$ cat config.mk
export PLATFORM = ihp-sg13g2
export DESIGN_NAME = chan_mux_nto1
export DESIGN_NICKNAME = d
export VERILOG_FILES = /design/src/rtl/chan_mux_pkg.sv /design/src/rtl/rr_arbiter.sv /design/src/rtl/chan_mux_nto1.sv
export SDC_FILE = /design/constraint.sdc
export NUM_CORES = 1
export LEC_CHECK = 0
export BUFFER_PORTS_ARGS = -buffer_cell sg13g2_buf_2
export CORE_AREA = 22 22 85 88
export CTS_CLUSTER_DIAMETER = 50
export CTS_CLUSTER_SIZE = 7
export DETAILED_ROUTE_END_ITERATION = 10
export DIE_AREA = 0 0 107 110
export HOLD_SLACK_MARGIN = 0.06
export PLACE_DENSITY = 0.81
export SYNTH_ARGS = -nofsm -noshare
export SYNTH_HDL_FRONTEND = slang
export SYNTH_SLANG_ARGS = --single-unit
$ cat constraint.sdc
create_clock -name clk -period 1.85 [get_ports clk]
set_input_delay 0.0925 -clock clk [delete_from_list [all_inputs] [get_ports clk]]
set_output_delay 0.0925 -clock clk [all_outputs]
set_load 0.1 [all_outputs]
$ cat src/rtl/chan_mux_pkg.sv
// Shared encodings and sizing helpers for the N-to-1 channel multiplexer.
package chan_mux_pkg;

    typedef enum logic {
        MODE_FIXED = 1'b0,
        MODE_RR    = 1'b1
    } mode_e;

    typedef enum logic {
        ST_EMPTY = 1'b0,
        ST_FULL  = 1'b1
    } state_e;

    localparam int unsigned CNT_W  = 16;
    localparam int unsigned CH_MIN = 2;
    localparam int unsigned CH_MAX = 16;

    // Index width for a channel count; channel counts below two still get one bit.
    function automatic int unsigned sel_w(input int unsigned n);
        return (n > 1) ? $clog2(n) : 1;
    endfunction

endpackage

$ cat src/rtl/rr_arbiter.sv
// Round-robin search: first requester after ptr, wrapping, with ptr itself checked last.
module rr_arbiter
    import chan_mux_pkg::*;
#(
    parameter int unsigned CH_NUM = 4,
    localparam int unsigned IDX_W = sel_w(CH_NUM)
) (
    input  logic [CH_NUM-1:0] req,
    input  logic [IDX_W-1:0]  ptr,
    output logic [CH_NUM-1:0] grant,
    output logic [IDX_W-1:0]  grant_idx
);

    always_comb begin
        logic             found;
        logic [IDX_W-1:0] idx;
        grant     = '0;
        grant_idx = '0;
        found     = 1'b0;
        idx       = '0;
        for (int unsigned i = 1; i <= CH_NUM; i++) begin
            idx = IDX_W'((32'(ptr) + i) % CH_NUM);
            if (!found && req[idx]) begin
                found       = 1'b1;
                grant[idx]  = 1'b1;
                grant_idx   = idx;
            end
        end
    end

endmodule

$ cat src/rtl/chan_mux_nto1.sv
// N-to-1 channel multiplexer with one output register stage, fixed or round-robin select.
// Optional 16-bit output beat counter port beat_cnt when CHAN_MUX_CNT_EN is defined.
module chan_mux_nto1
    import chan_mux_pkg::*;
#(
    parameter int unsigned CH_NUM = 4,
    parameter int unsigned DATA_W = 8,
    localparam int unsigned SEL_W = sel_w(CH_NUM)
) (
    input  logic                     clk,
    input  logic                     rst,
    input  logic                     mode,
    input  logic [SEL_W-1:0]         sel,
    input  logic [CH_NUM*DATA_W-1:0] in_data,
    input  logic [CH_NUM-1:0]        in_valid,
    output logic [CH_NUM-1:0]        in_ready,
    output logic [DATA_W-1:0]        out_data,
    output logic                     out_valid,
    input  logic                     out_ready,
    output logic [SEL_W-1:0]         out_ch
`ifdef CHAN_MUX_CNT_EN
   ,output logic [CNT_W-1:0]         beat_cnt
`endif
);

    if (CH_NUM < CH_MIN || CH_NUM > CH_MAX) begin : g_bad_ch_num
        $error("chan_mux_nto1: CH_NUM must be within 2..16");
    end

    state_e             state;
    logic [SEL_W-1:0]   ptr;
    logic [CH_NUM-1:0]  rr_grant;
    logic [SEL_W-1:0]   rr_idx;
    logic [CH_NUM-1:0]  fix_grant;
    logic [CH_NUM-1:0]  grant;
    logic [SEL_W-1:0]   grant_idx;
    logic [DATA_W-1:0]  grant_data;
    logic               rr_sel;
    logic               can_accept;
    logic               in_beat;
    logic               out_beat;

    rr_arbiter #(
        .CH_NUM    (CH_NUM)
    ) u_rr_arbiter (
        .req       (in_valid),
        .ptr       (ptr),
        .grant     (rr_grant),
        .grant_idx (rr_idx)
    );

    // Fixed select only grants a valid channel; out-of-range sel matches nothing.
    always_comb begin
        fix_grant = '0;
        for (int unsigned k = 0; k < CH_NUM; k++) begin
            fix_grant[k] = in_valid[k] && (sel == SEL_W'(k));
        end
    end

    assign rr_sel    = (mode == MODE_RR);
    assign grant     = rr_sel ? rr_grant : fix_grant;
    assign grant_idx = rr_sel ? rr_idx   : sel;

    always_comb begin
        grant_data = '0;
        for (int unsigned k = 0; k < CH_NUM; k++) begin
            if (grant[k]) begin
                grant_data = grant_data | in_data[k*DATA_W +: DATA_W];
            end
        end
    end

    // Ready is forced low during reset so no upstream beat completes while the word is discarded.
    assign can_accept = (state == ST_EMPTY) || out_ready;
    assign in_ready   = (can_accept && !rst) ? grant : '0;
    assign in_beat    = |(in_valid & in_ready);
    assign out_valid  = (state == ST_FULL);
    assign out_beat   = out_valid && out_ready;

    always_ff @(posedge clk or posedge rst) begin
        if (rst) begin
            state    <= ST_EMPTY;
            out_data <= '0;
            out_ch   <= '0;
            ptr      <= SEL_W'(CH_NUM - 1);
        end else begin
            if (in_beat) begin
                state    <= ST_FULL;
                out_data <= grant_data;
                out_ch   <= grant_idx;
                if (rr_sel) begin
                    ptr <= grant_idx;
                end
            end else if (out_beat) begin
                state <= ST_EMPTY;
            end
        end
    end

`ifdef CHAN_MUX_CNT_EN
    always_ff @(posedge clk or posedge rst) begin
        if (rst) begin
            beat_cnt <= '0;
        end else if (out_beat) begin
            beat_cnt <= beat_cnt + CNT_W'(1);
        end
    end
`endif

    a_ready_onehot0: assert property (@(posedge clk) disable iff (rst) $onehot0(in_ready));

    a_hold_stable: assert property (@(posedge clk) disable iff (rst)
        (out_valid && !out_ready) |=> (out_valid && $stable(out_data) && $stable(out_ch)));

endmodule

$ cat ihp-sg13g2_excerpts/config.mk
# From ihp-sg13g2/config.mk (excerpt)
# The design's config.mk overrides what is set with ?=.
export DONT_USE_CELLS += \
sg13g2_lgcp_1 \
sg13g2_sighold \
sg13g2_slgcp_1 \
sg13g2_dfrbp_2
export MIN_ROUTING_LAYER    ?= Metal2
export MAX_ROUTING_LAYER    ?= Metal5
$ cat ihp-sg13g2_excerpts/tech.lef
# From ihp-sg13g2/lef/sg13g2_tech.lef (excerpt)
LAYER Metal2
  TYPE ROUTING ;
  DIRECTION VERTICAL ;
  PITCH 0.48 ;
  WIDTH 0.20 ;
END Metal2
LAYER Metal3
  TYPE ROUTING ;
  DIRECTION HORIZONTAL ;
  PITCH 0.42 ;
  WIDTH 0.20 ;
END Metal3
LAYER Metal4
  TYPE ROUTING ;
  DIRECTION VERTICAL ;
  PITCH 0.48 ;
  WIDTH 0.20 ;
END Metal4
LAYER Metal5
  TYPE ROUTING ;
  DIRECTION HORIZONTAL ;
  PITCH 0.42 ;
  WIDTH 0.20 ;
END Metal5
# From ihp-sg13g2/lef/sg13g2_stdcell.lef (excerpt)
SITE CoreSite
  CLASS CORE ;
  SIZE 0.48 BY 3.78 ;
END CoreSite
$ cat ihp-sg13g2_excerpts/setRC.tcl
# From ihp-sg13g2/setRC.tcl (excerpt)
# Resistance in kohm and capacitance in pF, per um of wire. Final timing uses extracted values instead.
set_layer_rc -layer Metal2 -resistance 2.53519E-03 -capacitance 1.69121E-04
set_layer_rc -layer Metal3 -resistance 1.54329E-03 -capacitance 1.82832E-04
set_layer_rc -layer Metal4 -resistance 6.31424E-04 -capacitance 1.66454E-04
set_layer_rc -layer Metal5 -resistance 6.84051E-04 -capacitance 8.57431E-05
set_wire_rc -signal -resistance 2.07259E-03 -capacitance 1.73072E-04
set_wire_rc -clock -resistance 2.48603E-03 -capacitance 1.44812E-04
$ cat ihp-sg13g2_excerpts/cells.lib
/* Excerpt of the cell library that the flow read, with its values unchanged. Cells: for some kinds
   of gate, the type with the most total area after synthesis (run 1). It also covers part of the
   worst setup path after synthesis (run 1). Some of that path's arcs have their delay table, with
   only the index points near the path's slews and loads. Of an arc's conditions, only those that
   set its delay on the path are kept. The other tables are samples, cut to their first index
   points. Other cells, attributes and tables are omitted. */
/* ihp-sg13g2/lib/sg13g2_stdcell_typ_1p20V_25C.lib */
library (sg13g2_stdcell_typ_1p20V_25C) {
  delay_model : table_lookup;
  capacitive_load_unit (1,pf);
  leakage_power_unit : "1pW";
  time_unit : "1ns";
  voltage_unit : "1V";
  input_threshold_pct_fall : 50;
  input_threshold_pct_rise : 50;
  nom_temperature : 25;
  nom_voltage : 1.2;
  output_threshold_pct_fall : 50;
  output_threshold_pct_rise : 50;
  slew_lower_threshold_pct_fall : 20;
  slew_lower_threshold_pct_rise : 20;
  slew_upper_threshold_pct_fall : 80;
  slew_upper_threshold_pct_rise : 80;
  operating_conditions (sg13g2_stdcell_typ_1p20V_25C) {
    process : 1;
    temperature : 25;
    voltage : 1.2;
  }
  lu_table_template (TIMING_DELAY_7x7ds1) {
    variable_1 : input_net_transition;
    variable_2 : total_output_net_capacitance;
  }
  power_lut_template (passive_POWER_7x1ds1) {
    variable_1 : input_transition_time;
  }
  cell (sg13g2_a22oi_1) {
    area : 10.8486;
    cell_leakage_power : 138.865;
    pin (Y) {
      direction : "output";
      function : "!((A1*A2)+(B1*B2))";
    }
    pin (A1) {
      direction : "input";
      capacitance : 0.00310361;
    }
    pin (A2) {
      direction : "input";
      capacitance : 0.00309569;
    }
    pin (B1) {
      direction : "input";
      capacitance : 0.00303787;
    }
    pin (B2) {
      direction : "input";
      capacitance : 0.00301539;
    }
  }
  cell (sg13g2_and2_1) {
    area : 9.072;
    pin (X) {
      direction : "output";
      function : "(A*B)";
      timing () {
        related_pin : "B";
        timing_sense : positive_unate;
        timing_type : combinational;
        cell_fall (TIMING_DELAY_7x7ds1) {
          index_1 ("0.0186, 0.0966, 0.174");
          index_2 ("0.001, 0.0234");
          values ( \
            "0.0614448, 0.117965", \
            "0.0973659, 0.155017", \
            "0.120862, 0.179861" \
          );
        }
      }
    }
    pin (A) {
      direction : "input";
      capacitance : 0.00254256;
    }
    pin (B) {
      direction : "input";
      capacitance : 0.00253612;
    }
  }
  cell (sg13g2_buf_8) {
    area : 23.5872;
    cell_leakage_power : 692.69;
    pin (X) {
      direction : "output";
      function : "A";
    }
    pin (A) {
      direction : "input";
      capacitance : 0.00856578;
    }
  }
  cell (sg13g2_dfrbpq_1) {
    area : 48.9888;
    cell_leakage_power : 510.516;
    pin (Q) {
      direction : "output";
      function : "IQ";
    }
    pin (CLK) {
      direction : "input";
      capacitance : 0.00276968;
      internal_power () {
        rise_power (passive_POWER_7x1ds1) {
          index_1 ("0.0186, 0.0966");
          values ( \
            "0.0110468, 0.0106605" \
          );
        }
      }
    }
    pin (D) {
      direction : "input";
      capacitance : 0.00141962;
    }
    pin (RESET_B) {
      direction : "input";
      capacitance : 0.00508666;
    }
    ff (IQ,IQN) {
      clear : "RESET_B'";
      clocked_on : "CLK";
      next_state : "D";
    }
  }
  cell (sg13g2_mux2_1) {
    area : 18.144;
    cell_leakage_power : 246.339;
    pin (X) {
      direction : "output";
      function : "(!S*A0)+(S*A1)";
    }
    pin (A0) {
      direction : "input";
      capacitance : 0.00278055;
    }
    pin (A1) {
      direction : "input";
      capacitance : 0.00288461;
    }
    pin (S) {
      direction : "input";
      capacitance : 0.00505031;
    }
  }
  cell (sg13g2_nand2b_1) {
    area : 9.072;
    pin (Y) {
      direction : "output";
      function : "!(!A_N*B)";
      timing () {
        related_pin : "B";
        timing_sense : negative_unate;
        timing_type : combinational;
        cell_fall (TIMING_DELAY_7x7ds1) {
          index_1 ("0.174, 0.3294, 0.6408");
          index_2 ("0.001, 0.0234");
          values ( \
            "0.0754259, 0.198831", \
            "0.0940075, 0.24977", \
            "0.118875, 0.329258" \
          );
        }
      }
    }
    pin (A_N) {
      direction : "input";
      capacitance : 0.00224218;
    }
    pin (B) {
      direction : "input";
      capacitance : 0.00302537;
    }
  }
  cell (sg13g2_nor2_1) {
    area : 7.2576;
    pin (Y) {
      direction : "output";
      function : "!(A+B)";
      timing () {
        related_pin : "A";
        timing_sense : negative_unate;
        timing_type : combinational;
        cell_rise (TIMING_DELAY_7x7ds1) {
          index_1 ("0.174, 0.3294");
          index_2 ("0.001, 0.0234");
          values ( \
            "0.078468, 0.231196", \
            "0.0942048, 0.278964" \
          );
        }
      }
    }
    pin (A) {
      direction : "input";
      capacitance : 0.00304068;
    }
    pin (B) {
      direction : "input";
      capacitance : 0.00291906;
    }
  }
  cell (sg13g2_o21ai_1) {
    area : 9.072;
    cell_leakage_power : 126.64;
    pin (Y) {
      direction : "output";
      function : "!((A1+A2)*B1)";
      timing () {
        related_pin : "B1";
        timing_sense : negative_unate;
        timing_type : combinational;
        when : "(!A1 * A2)";
        cell_fall (TIMING_DELAY_7x7ds1) {
          index_1 ("0.0186, 0.0966");
          index_2 ("0.001, 0.0234");
          values ( \
            "0.0305325, 0.125421", \
            "0.0513187, 0.164905" \
          );
        }
      }
    }
    pin (A1) {
      direction : "input";
      capacitance : 0.00337155;
    }
    pin (A2) {
      direction : "input";
      capacitance : 0.0033406;
    }
    pin (B1) {
      direction : "input";
      capacitance : 0.00320963;
    }
  }
}
The excerpt's cells in the synthesized netlist (run 1):

Cells by type
* dfrbpq_1: count 13, total area 636.9 µm²
* a22oi_1: count 19, total area 206.1 µm²
* mux2_1: count 10, total area 181.4 µm²
* o21ai_1: count 12, total area 108.9 µm²
* buf_8: count 4, total area 94.3 µm²
* nor2_1: count 8, total area 58.1 µm²
* and2_1: count 6, total area 54.4 µm²
* nand2b_1: count 2, total area 18.1 µm²
* other types (18): count 48, total area 542.5 µm²
* all cells: count 122, total area 1900.8 µm²

Cell delays on the worst setup path before layout (run 1):

OpenSTA, ideal clock, no wires.

* path type: register -> register
* clock arrival at the launching flip-flop: 0.0000 ns

Arc by arc
* dfrbpq_1: arc CLK->Q, edges rise->rise, input transition 0.0000 ns, fanout 2, load 0.1031 pF, cell delay 0.4338 ns
* nand2b_1: arc B->Y, edges rise->fall, input transition 0.4228 ns, fanout 2, load 0.0056 pF, cell delay 0.1368 ns
* and2_1: arc B->X, edges fall->fall, input transition 0.0939 ns, fanout 6, load 0.0157 pF, cell delay 0.1338 ns
* and2_1: arc A->X, edges fall->fall, input transition 0.0616 ns, fanout 2, load 0.1031 pF, cell delay 0.3091 ns
* nor2_1: arc A->Y, edges fall->rise, input transition 0.3195 ns, fanout 1, load 0.0033 pF, cell delay 0.1120 ns
* o21ai_1: arc B1->Y, edges rise->fall, input transition 0.0934 ns, fanout 1, load 0.0014 pF, cell delay 0.0526 ns

* data arrival time: 1.1781 ns
* data required time: 1.7266 ns
* slack: 0.5484 ns

==> results.json, run 1 <==
{
  "yosysUniqueCellTypes": 26,
  "hold_viol": 0,
  "syn-cell-area_um2": 1900,
  "pwr_density_cell_nw_per_um2": 652,
  "critPathMaxFanout": 8,
  "via_per_inst": 6.00,
  "worstPathRequired_ns": 1.76,
  "peakVddDrop_uv": 4140,
  "finClkSkew_ns": 0.000681,
  "crit_path_start": "ptr[1]",
  "status": "completed",
  "grt_pass1_vias": 1131,
  "p_leak_uw": 0.120,
  "die-area_um2": 11800,
  "clk_pin_slew_ns": 0.08,
  "clock-sinks": 13,
  "synth_most_common_cell": "a22oi_1",
  "dp_hpwl_mm": 4.56,
  "core_um2": 4040,
  "worst_pin_slew_ns": 0.253,
  "die_h_um": 110,
  "ant_nets": 0,
  "h-tree-depth": 1,
  "fp-row-count": 17,
  "antenna_found_initial": 0,
  "dpl_cell_area_um2": 2280,
  "holdPathEnd": "out_valid",
  "pin_count": 57,
  "drv_slew": 0,
  "start_kind": "flop",
  "fmax_mhz": 588,
  "ys_seq_elements": 13,
  "fin_crit_sh_pct": 91.9,
  "fin_tns_setup_ns": 0,
  "synth_top_cells_by_count": "19 x a22oi_1, 13 x dfrbpq_1, 12 x nand2_1, 12 x o21ai_1, 10 x mux2_1",
  "reg2reg_slack_ns": 0.27,
  "avgRoutedWirePerCell_um": 27.7,
  "area_growth_pct": 22.5,
  "setup_viol": 0,
  "track_usage_pct": 5.92,
  "r2r-start": "ptr[1]",
  "r2r-end": "out_data[3]",
  "worst-setup-path-type": "reg -> out",
  "clock_latency_ns": 0.17,
  "fin_nets": 231,
  "dp_slack_ns": 0.316,
  "arrival_ns": 1.61,
  "slew_headroom_pct": 89.9,
  "cts-buffers-inserted": 3,
  "clk_path_buf_depth": 2,
  "drt_iter0_drc": 94,
  "wl_mm": 5.20,
  "syn_inst": 122,
  "grt_first_pass_wirelength_mm": 7.67,
  "grt_max_degree": 9,
  "drv_fanout": 0,
  "power.total_uw": 1520,
  "final_cell_area_um2": 2330,
  "r2r_cells": 8,
  "synth_ff_type": "dfrbpq_1",
  "tap_cells": 0,
  "hold_depth": 3,
  "drive_above_1_share_pct": 35.1,
  "netlist.area_leader.share_pct": 33.5,
  "n_antenna_cell": 0,
  "rsz0062_at_grt": "no",
  "num_vias": 1128,
  "whs_ns": 0.123,
  "fin_ws_ns": 0.149,
  "finalCriticalPeriod_ns": 1.70,
  "first_pass_iters": 4,
  "synth.area.top_cells": "dfrbpq_1 34%, a22oi_1 11%, mux2_1 9.5%",
  "portBuffers": 56,
  "gp_congestion": 0.571,
  "worstHoldStart": "out_ready",
  "die_w_um": 107,
  "cts_root_buf": "buf_2",
  "maxCapViolCount": 0,
  "synth.avg_cell_area_um2": 15.6,
  "cts_tree": "built",
  "synth_seq_area_share_pct": 33.5,
  "syn-num-nets": 164,
  "yosysTopAreaCell": "dfrbpq_1",
  "drc": 0,
  "post-cts-setup-buffer-count": 0,
  "start_util_pct": 47.1,
  "min_path_type": "in -> reg",
  "cp-end-kind": "output pin",
  "ys_warn_count": 1,
  "gr-total-overflow": 0
}
==> registers in the layout, indices dropped and copies added (netlist names) <==
name and flops:
out_valid 1, out_ch 2, out_data 8, ptr 2
==> report_power, final <==
group / switching, uW / total, uW / internal (uW)
Combinational: 594 / 831 / 237
Sequential: 48.7 / 595 / 546
Clock: 58.9 / 93.4 / 34.3
==> stage by stage <==
| step | std cells | utilization (%) |
|---|---|---|
| 2_1_floorplan | 122 | - |
| 3_3_place_gp | 183 | 56.3 |
| 3_5_place_dp | 183 | 56.3 |
| 4_1_cts | 187 | 57.1 |
| 5_1_grt | 188 | 57.7 |
| 6_report | 188 | 57.7 |
==> layout by cell type (no fill, tap or decap), types with 6 or more instances in the layout <==
cell,instances
a22oi_1,19
and2_1,6
buf_1,15
buf_2,58
dfrbpq_1,13
inv_1,9
mux2_1,10
nand2_1,12
nor2_1,8
o21ai_1,12
==> how the worst max path moves through the flow <==
stage | to | slack [ns] | cells past startpoint
2_1_floorplan | out_ch[1] | 0.55 | 5
3_3_place_gp | out_data[2] | 0.39 | 7
3_5_place_dp | out_data[3] | 0.32 | 8
4_1_cts | in_ready[2] | 0.11 | 8
5_1_grt | in_ready[3] | 0.02 | 8
6_report | in_ready[2] | 0.15 | 8
==> critical path, cell delays in order, from the launching register on <==
cell      delay (ns)
dfrbpq_1        0.26
buf_1           0.19
nand2b_2        0.14
a21oi_1         0.08
o21ai_1         0.15
buf_1           0.16
buf_1           0.15
and2_1          0.14
buf_4           0.17
==> metal layers <==
metal   vias to the layer above  routed length [um]  GRT usage, %
Metal1                      580                   -             -
Metal2                      518                2800          15.7
Metal3                       30                2270          8.76
Metal4                        0                 128             0
Metal5                        -                   0             0
==> final cells by class <==
cell class,instances,area (um2)
flip-flops and latches,13,637
fillers,231,1710
clock buffers,3,27.2
repair buffers,72,639
clock inverters,1,5.44
inverters,9,50.8
multi-input cells,90,971
==> kinds of logic after synthesis <==
logic type	after synthesis	synth area share [%]
simple gates	41	19.8
compound gates	39	21.7
buf+inv	19	15.5
flops	13	33.5
mux	10	9.55
==> repair_timing <==
action	in CTS	in global routing
resized for setup	0	1
setup endpoints to repair	0	1
endpoints found under the hold margin	0	1
hold buffers	0	1
Note: power is estimated with default switching activity, not from simulation.
==> run 2, diff against run 1 <==
--- a/config.mk
+++ b/config.mk
@@ -14,4 +14,5 @@
 export HOLD_SLACK_MARGIN = 0.06
 export PLACE_DENSITY = 0.81
+export SETUP_SLACK_MARGIN = 0.02
 export SYNTH_ARGS = -nofsm -noshare
 export SYNTH_HDL_FRONTEND = slang
==> constraint.sdc (replaced) <==
create_clock -name clk -period 1.85 [get_ports clk]
set_input_delay 0.185 -clock clk [delete_from_list [all_inputs] [get_ports clk]]
set_output_delay 0.185 -clock clk [all_outputs]
set_load 0.1 [all_outputs]
==> run 2 against run 1 <==
  * Final cell count down 2.7%
  * Register-to-register slack barely moved
  * Die area unchanged
  * Wire length decreased by 3.3%
  * Global-route usage shrank 0.063 points
  * Clock skew up 0.0039 ns
  * Total power down 0.27%
  * Worst setup slack improved by 0.13 ns
  * Via count is 0.71% higher
  * Critical path type is now reg -> reg
  * Critical endpoint is now out_data[0]
  * Largest cell class unchanged
  * Highest routed layer unchanged
==> results.json, run 2 (synthesis results as in run 1) <==
{
  "status": "completed",
  "r2r-start": "ptr[1]",
  "cp_slowest_cell": "dfrbpq_1",
  "start_util_pct": 47.1,
  "gp_congestion": 0.549,
  "fmax_mhz": 635,
  "wl_metal3_mm": 2.30,
  "min_path_type": "in -> reg",
  "avgRoutedWirePerCell_um": 27.5,
  "ant_nets": 0,
  "registers.top_by_ff_count": "out_data",
  "worstPathRequired_ns": 1.92,
  "largest_register_ffs": 8,
  "postCtsHoldBufs": 0,
  "fin_tns_setup_ns": 0,
  "worst_pin_slew_ns": 0.256,
  "p_leak_uw": 0.121,
  "grt_pass1_vias": 1116,
  "cts_resized": 0,
  "n_antenna_cell": 0,
  "setup_viol": 0,
  "peakVddDrop_uv": 2820,
  "dp_hpwl_mm": 4.31,
  "drc": 0,
  "fp-row-count": 17,
  "portBuffers": 56,
  "clk_path_buf_depth": 2,
  "first_pass_iters": 4,
  "worstHoldStart": "rst",
  "finalCriticalPeriod_ns": 1.58,
  "drive_above_1_share_pct": 36.1,
  "worst-path-buf-inv": 2,
  "crit_family": "simple AND/OR/NAND/NOR gates",
  "worst-setup-path-type": "reg -> reg",
  "r2r_cells": 8,
  "timing.critical_path.cells": "buf_1 > nand2b_2 > a21oi_1 > o21ai_1 > nor4_2 > nor2b_2 > buf_1 > mux2_1",
  "h-tree-depth": 1,
  "grt_max_degree": 9,
  "drt_iter0_drc": 79,
  "antenna_found_initial": 0,
  "tap_cells": 0,
  "rsz0062_at_grt": "no",
  "maxCapViolCount": 0,
  "wl_metal4_um": 210,
  "finClkSkew_ns": 0.00460,
  "post-cts-setup-buffer-count": 0,
  "die-area_um2": 11800,
  "area_growth_pct": 19.8,
  "slew_headroom_pct": 89.8,
  "topRoutingLayerUsed": "Metal4",
  "wl_metal2_mm": 2.51,
  "max_stage_delay_ns": 0.24,
  "start_kind": "flop",
  "hold_viol": 0,
  "fin_nets": 226,
  "pwr_density_cell_nw_per_um2": 665,
  "layout_common_cells": "59 x buf_2, 19 x a22oi_1, 13 x dfrbpq_1",
  "die_w_um": 107,
  "crit_path_start": "ptr[1]",
  "whs_ns": 0.155,
  "cts_root_buf": "buf_2",
  "reg2reg_slack_ns": 0.27,
  "arrival_ns": 1.64,
  "gr-total-overflow": 0,
  "r2r-end": "out_data[0]",
  "critPathMaxFanout": 8,
  "grt_first_pass_wirelength_mm": 7.53,
  "wl_mm": 5.03,
  "pin_count": 57,
  "num_vias": 1136,
  "cts-buffers-inserted": 3,
  "die_h_um": 110,
  "endpoint": "out_data[0]",
  "final_common_cell": "buf_2",
  "core_um2": 4040,
  "path_common_cell": "buf_1",
  "drv_fanout": 0,
  "fin_crit_sh_pct": 85.2,
  "cp-end-kind": "flop",
  "track_usage_pct": 5.86,
  "clk_pin_slew_ns": 0.08,
  "cts_tree": "built",
  "clock_latency_ns": 0.17,
  "clock-sinks": 13,
  "num-fill-cells": 242,
  "via_per_inst": 6.21,
  "top_regs": "out_data x8, out_ch x2, ptr x2",
  "crit_cells": 8,
  "drv_slew": 0
}
[run 2: changes by cell type in the layout (fill, tap and decap cells not counted), sizes merged]
cell         before  now
buf              74   70
dlygate4sd3       1    0
[run 2: worst min path at each step]
stage	endpoint	slack, ns	cells after the start
after floorplan	out_valid	0.27	1
after global placement	out_ch[1]	0.29	2
after detailed placement	out_valid	0.30	2
after CTS	out_valid	0.15	2
after global routing	out_valid	0.15	2
final	out_valid	0.15	2
[run 2: routing by layer]
layer / vias up / GRT usage, %
Metal5: - / 0
Metal4: 0 / 0
Metal3: 53 / 8.76
Metal2: 515 / 15.4
Metal1: 568 / -
[run 2: per-stage QoR]
| stage | utilization (%) | setup slack [ns] | power [uW] | instances | instance area [um2] |
|---|---|---|---|---|---|
| after floorplan | - | 0.548 | 1320 | 122 | 1900 |
| after global placement | 55.6 | 0.366 | 1410 | 179 | 2250 |
| after detailed placement | 55.6 | 0.300 | 1430 | 179 | 2250 |
| after CTS | 56.4 | 0.276 | 1520 | 183 | 2280 |
| after global routing | 56.4 | 0.139 | 1580 | 183 | 2280 |
| final | 56.4 | 0.274 | 1510 | 183 | 2280 |
[run 2: layout make-up]
type                    count  area, um2  area share (%)
repair buffers             67        588            25.8
inverters                   9       50.8            2.23
flip-flops and latches     13        637            27.9
clock buffers               3       27.2            1.19
clock inverters             1       5.44           0.239
multi-input cells          90        971            42.6
[run 2: worst register-to-register path: cells and delay by family (launching register included)]
| family | cells | stage delay, ns |
|---|---|---|
| DFF | 1 | 0.24 |
| AOI/OAI and AO/OA | 2 | 0.24 |
| muxes | 1 | 0.18 |
| and+or+nand+nor | 3 | 0.46 |
| buffers and inverters | 2 | 0.36 |
[run 2: power breakdown]
part | switching [uW] | internal, uW
Combinational | 592 | 231
Clock | 57.2 | 34.3
Sequential | 54.4 | 547
==> run 3, diff against run 2 <==
Settings changed: REMOVE_ABC_BUFFERS set to 1.
==> run 3 against run 2 <==
  * Clock skew fell by 0.0020 ns
  * Final cell count did not move
  * Via count fell by 2.2%
  * Utilization did not move
  * Sequential power grew 0.8%
  * Register-to-register slack barely moved
  * Largest power group unchanged
==> results.json, run 3 (synthesis results as in run 1) <==
{
  "status": "completed",
  "core_um2": 4040,
  "grt_pass1_vias": 1130,
  "arrival_ns": 1.64,
  "layout_common_cells": "59 x buf_2, 19 x a22oi_1, 13 x dfrbpq_1",
  "p_leak_uw": 0.121,
  "fin_crit_sh_pct": 86.0,
  "gr-total-overflow": 0,
  "via_per_inst": 6.07,
  "seq_area_um2": 637,
  "largest_register_ffs": 8,
  "critPathMaxFanout": 8,
  "top_regs": "out_data x8, out_ch x2, ptr x2",
  "post-cts-setup-buffer-count": 0,
  "start_util_pct": 47.1,
  "r2r_cells": 8,
  "registers.top_by_ff_count": "out_data",
  "num_vias": 1111,
  "maxCapViolCount": 0,
  "setup_viol": 0,
  "tap_cells": 0,
  "avgRoutedWirePerCell_um": 26.9,
  "fmax_mhz": 629,
  "fp-row-count": 17,
  "wl_mm": 4.92,
  "drive_above_1_share_pct": 36.1,
  "fin_tns_setup_ns": 0,
  "hold_viol": 0,
  "peakVddDrop_uv": 3010,
  "finalCriticalPeriod_ns": 1.59,
  "pwr_density_cell_nw_per_um2": 661,
  "hold_depth": 2,
  "final_cell_area_um2": 2280,
  "worstPathRequired_ns": 1.90,
  "cts_root_buf": "buf_2",
  "cts_resized": 0,
  "h-tree-depth": 1,
  "portBuffers": 56,
  "clock_latency_ns": 0.16,
  "drc": 0,
  "area_growth_pct": 19.8,
  "utilization_pct": 56.4,
  "grt_max_degree": 9,
  "dpl_cell_area_um2": 2250,
  "num-fill-cells": 244,
  "start_kind": "flop",
  "slew_headroom_pct": 89.5,
  "drt_iter0_drc": 76,
  "antenna_found_initial": 0,
  "min_path_type": "in -> reg",
  "pin_count": 57,
  "rsz0062_at_grt": "no",
  "postCtsHoldBufs": 0,
  "whs_ns": 0.172,
  "grt_first_pass_wirelength_mm": 7.42,
  "die_h_um": 110,
  "drv_slew": 0,
  "first_pass_iters": 4,
  "n_antenna_cell": 0,
  "die-area_um2": 11800,
  "final_common_cell": "buf_2",
  "dp_hpwl_mm": 4.23,
  "gp_congestion": 0.564,
  "multi_input_comb_area_um2": 971,
  "clk_pin_slew_ns": 0.07,
  "fin_nets": 226,
  "worst_pin_slew_ns": 0.263,
  "track_usage_pct": 5.66,
  "power.total_uw": 1510,
  "ant_nets": 0,
  "die_w_um": 107,
  "worst-setup-path-type": "reg -> reg",
  "cts_tree": "built",
  "clock-sinks": 13,
  "cts-buffers-inserted": 3,
  "clk_path_buf_depth": 2,
  "finClkSkew_ns": 0.00257,
  "cp-end-kind": "flop",
  "drv_fanout": 0
}
==> run 3: worst paths after layout <==
check / start / to / slack [ns]
max in group asynchronous: rst / out_data[7] / 1.21
min: rst / out_valid / 0.17
min reg2reg: out_valid / out_valid / 0.32
min in group asynchronous: rst / out_valid / 0.39
max reg2reg: ptr[0] / out_data[5] / 0.26
max: ptr[0] / out_data[5] / 0.26
==> run 3: worst max-delay path, stage by stage (launching register included) <==
cell	delay, ns
dfrbpq_1	0.24
buf_1	0.13
a21oi_2	0.09
o21ai_1	0.09
a221oi_1	0.27
nor4_2	0.13
nor2b_2	0.09
buf_1	0.23
mux2_1	0.22
==> run 3: metal layers <==
| layer | global-route usage [%] | wire, um | part of all wire (%) |
|---|---|---|---|
| Metal2 | 14.6 | 2470 | 50 |
| Metal3 | 8.69 | 2250 | 46 |
| Metal4 | 0 | 195 | 4.0 |
| Metal5 | 0 | 0 | 0 |
==> run 3: area by class of cell <==
type	count	share of cell area [%]
clock inverters	1	0.239
multi-input cells	90	42.6
repair buffers	67	25.8
clock buffers	3	1.19
inverters	9	2.23
flip-flops and latches	13	27.9
==> run 3: per-stage QoR <==
stage	cells	worst slack, ns
after global placement	179	0.307
after global routing	183	0.107
final	183	0.259
after detailed placement	179	0.239
after floorplan	112	0.333
after CTS	183	0.249
==> run 3: where the power goes <==
part	total, uW	internal [uW]	switching, uW
Clock	85.8	34.1	51.6
Combinational	815	231	585
Sequential	606	547	58.8
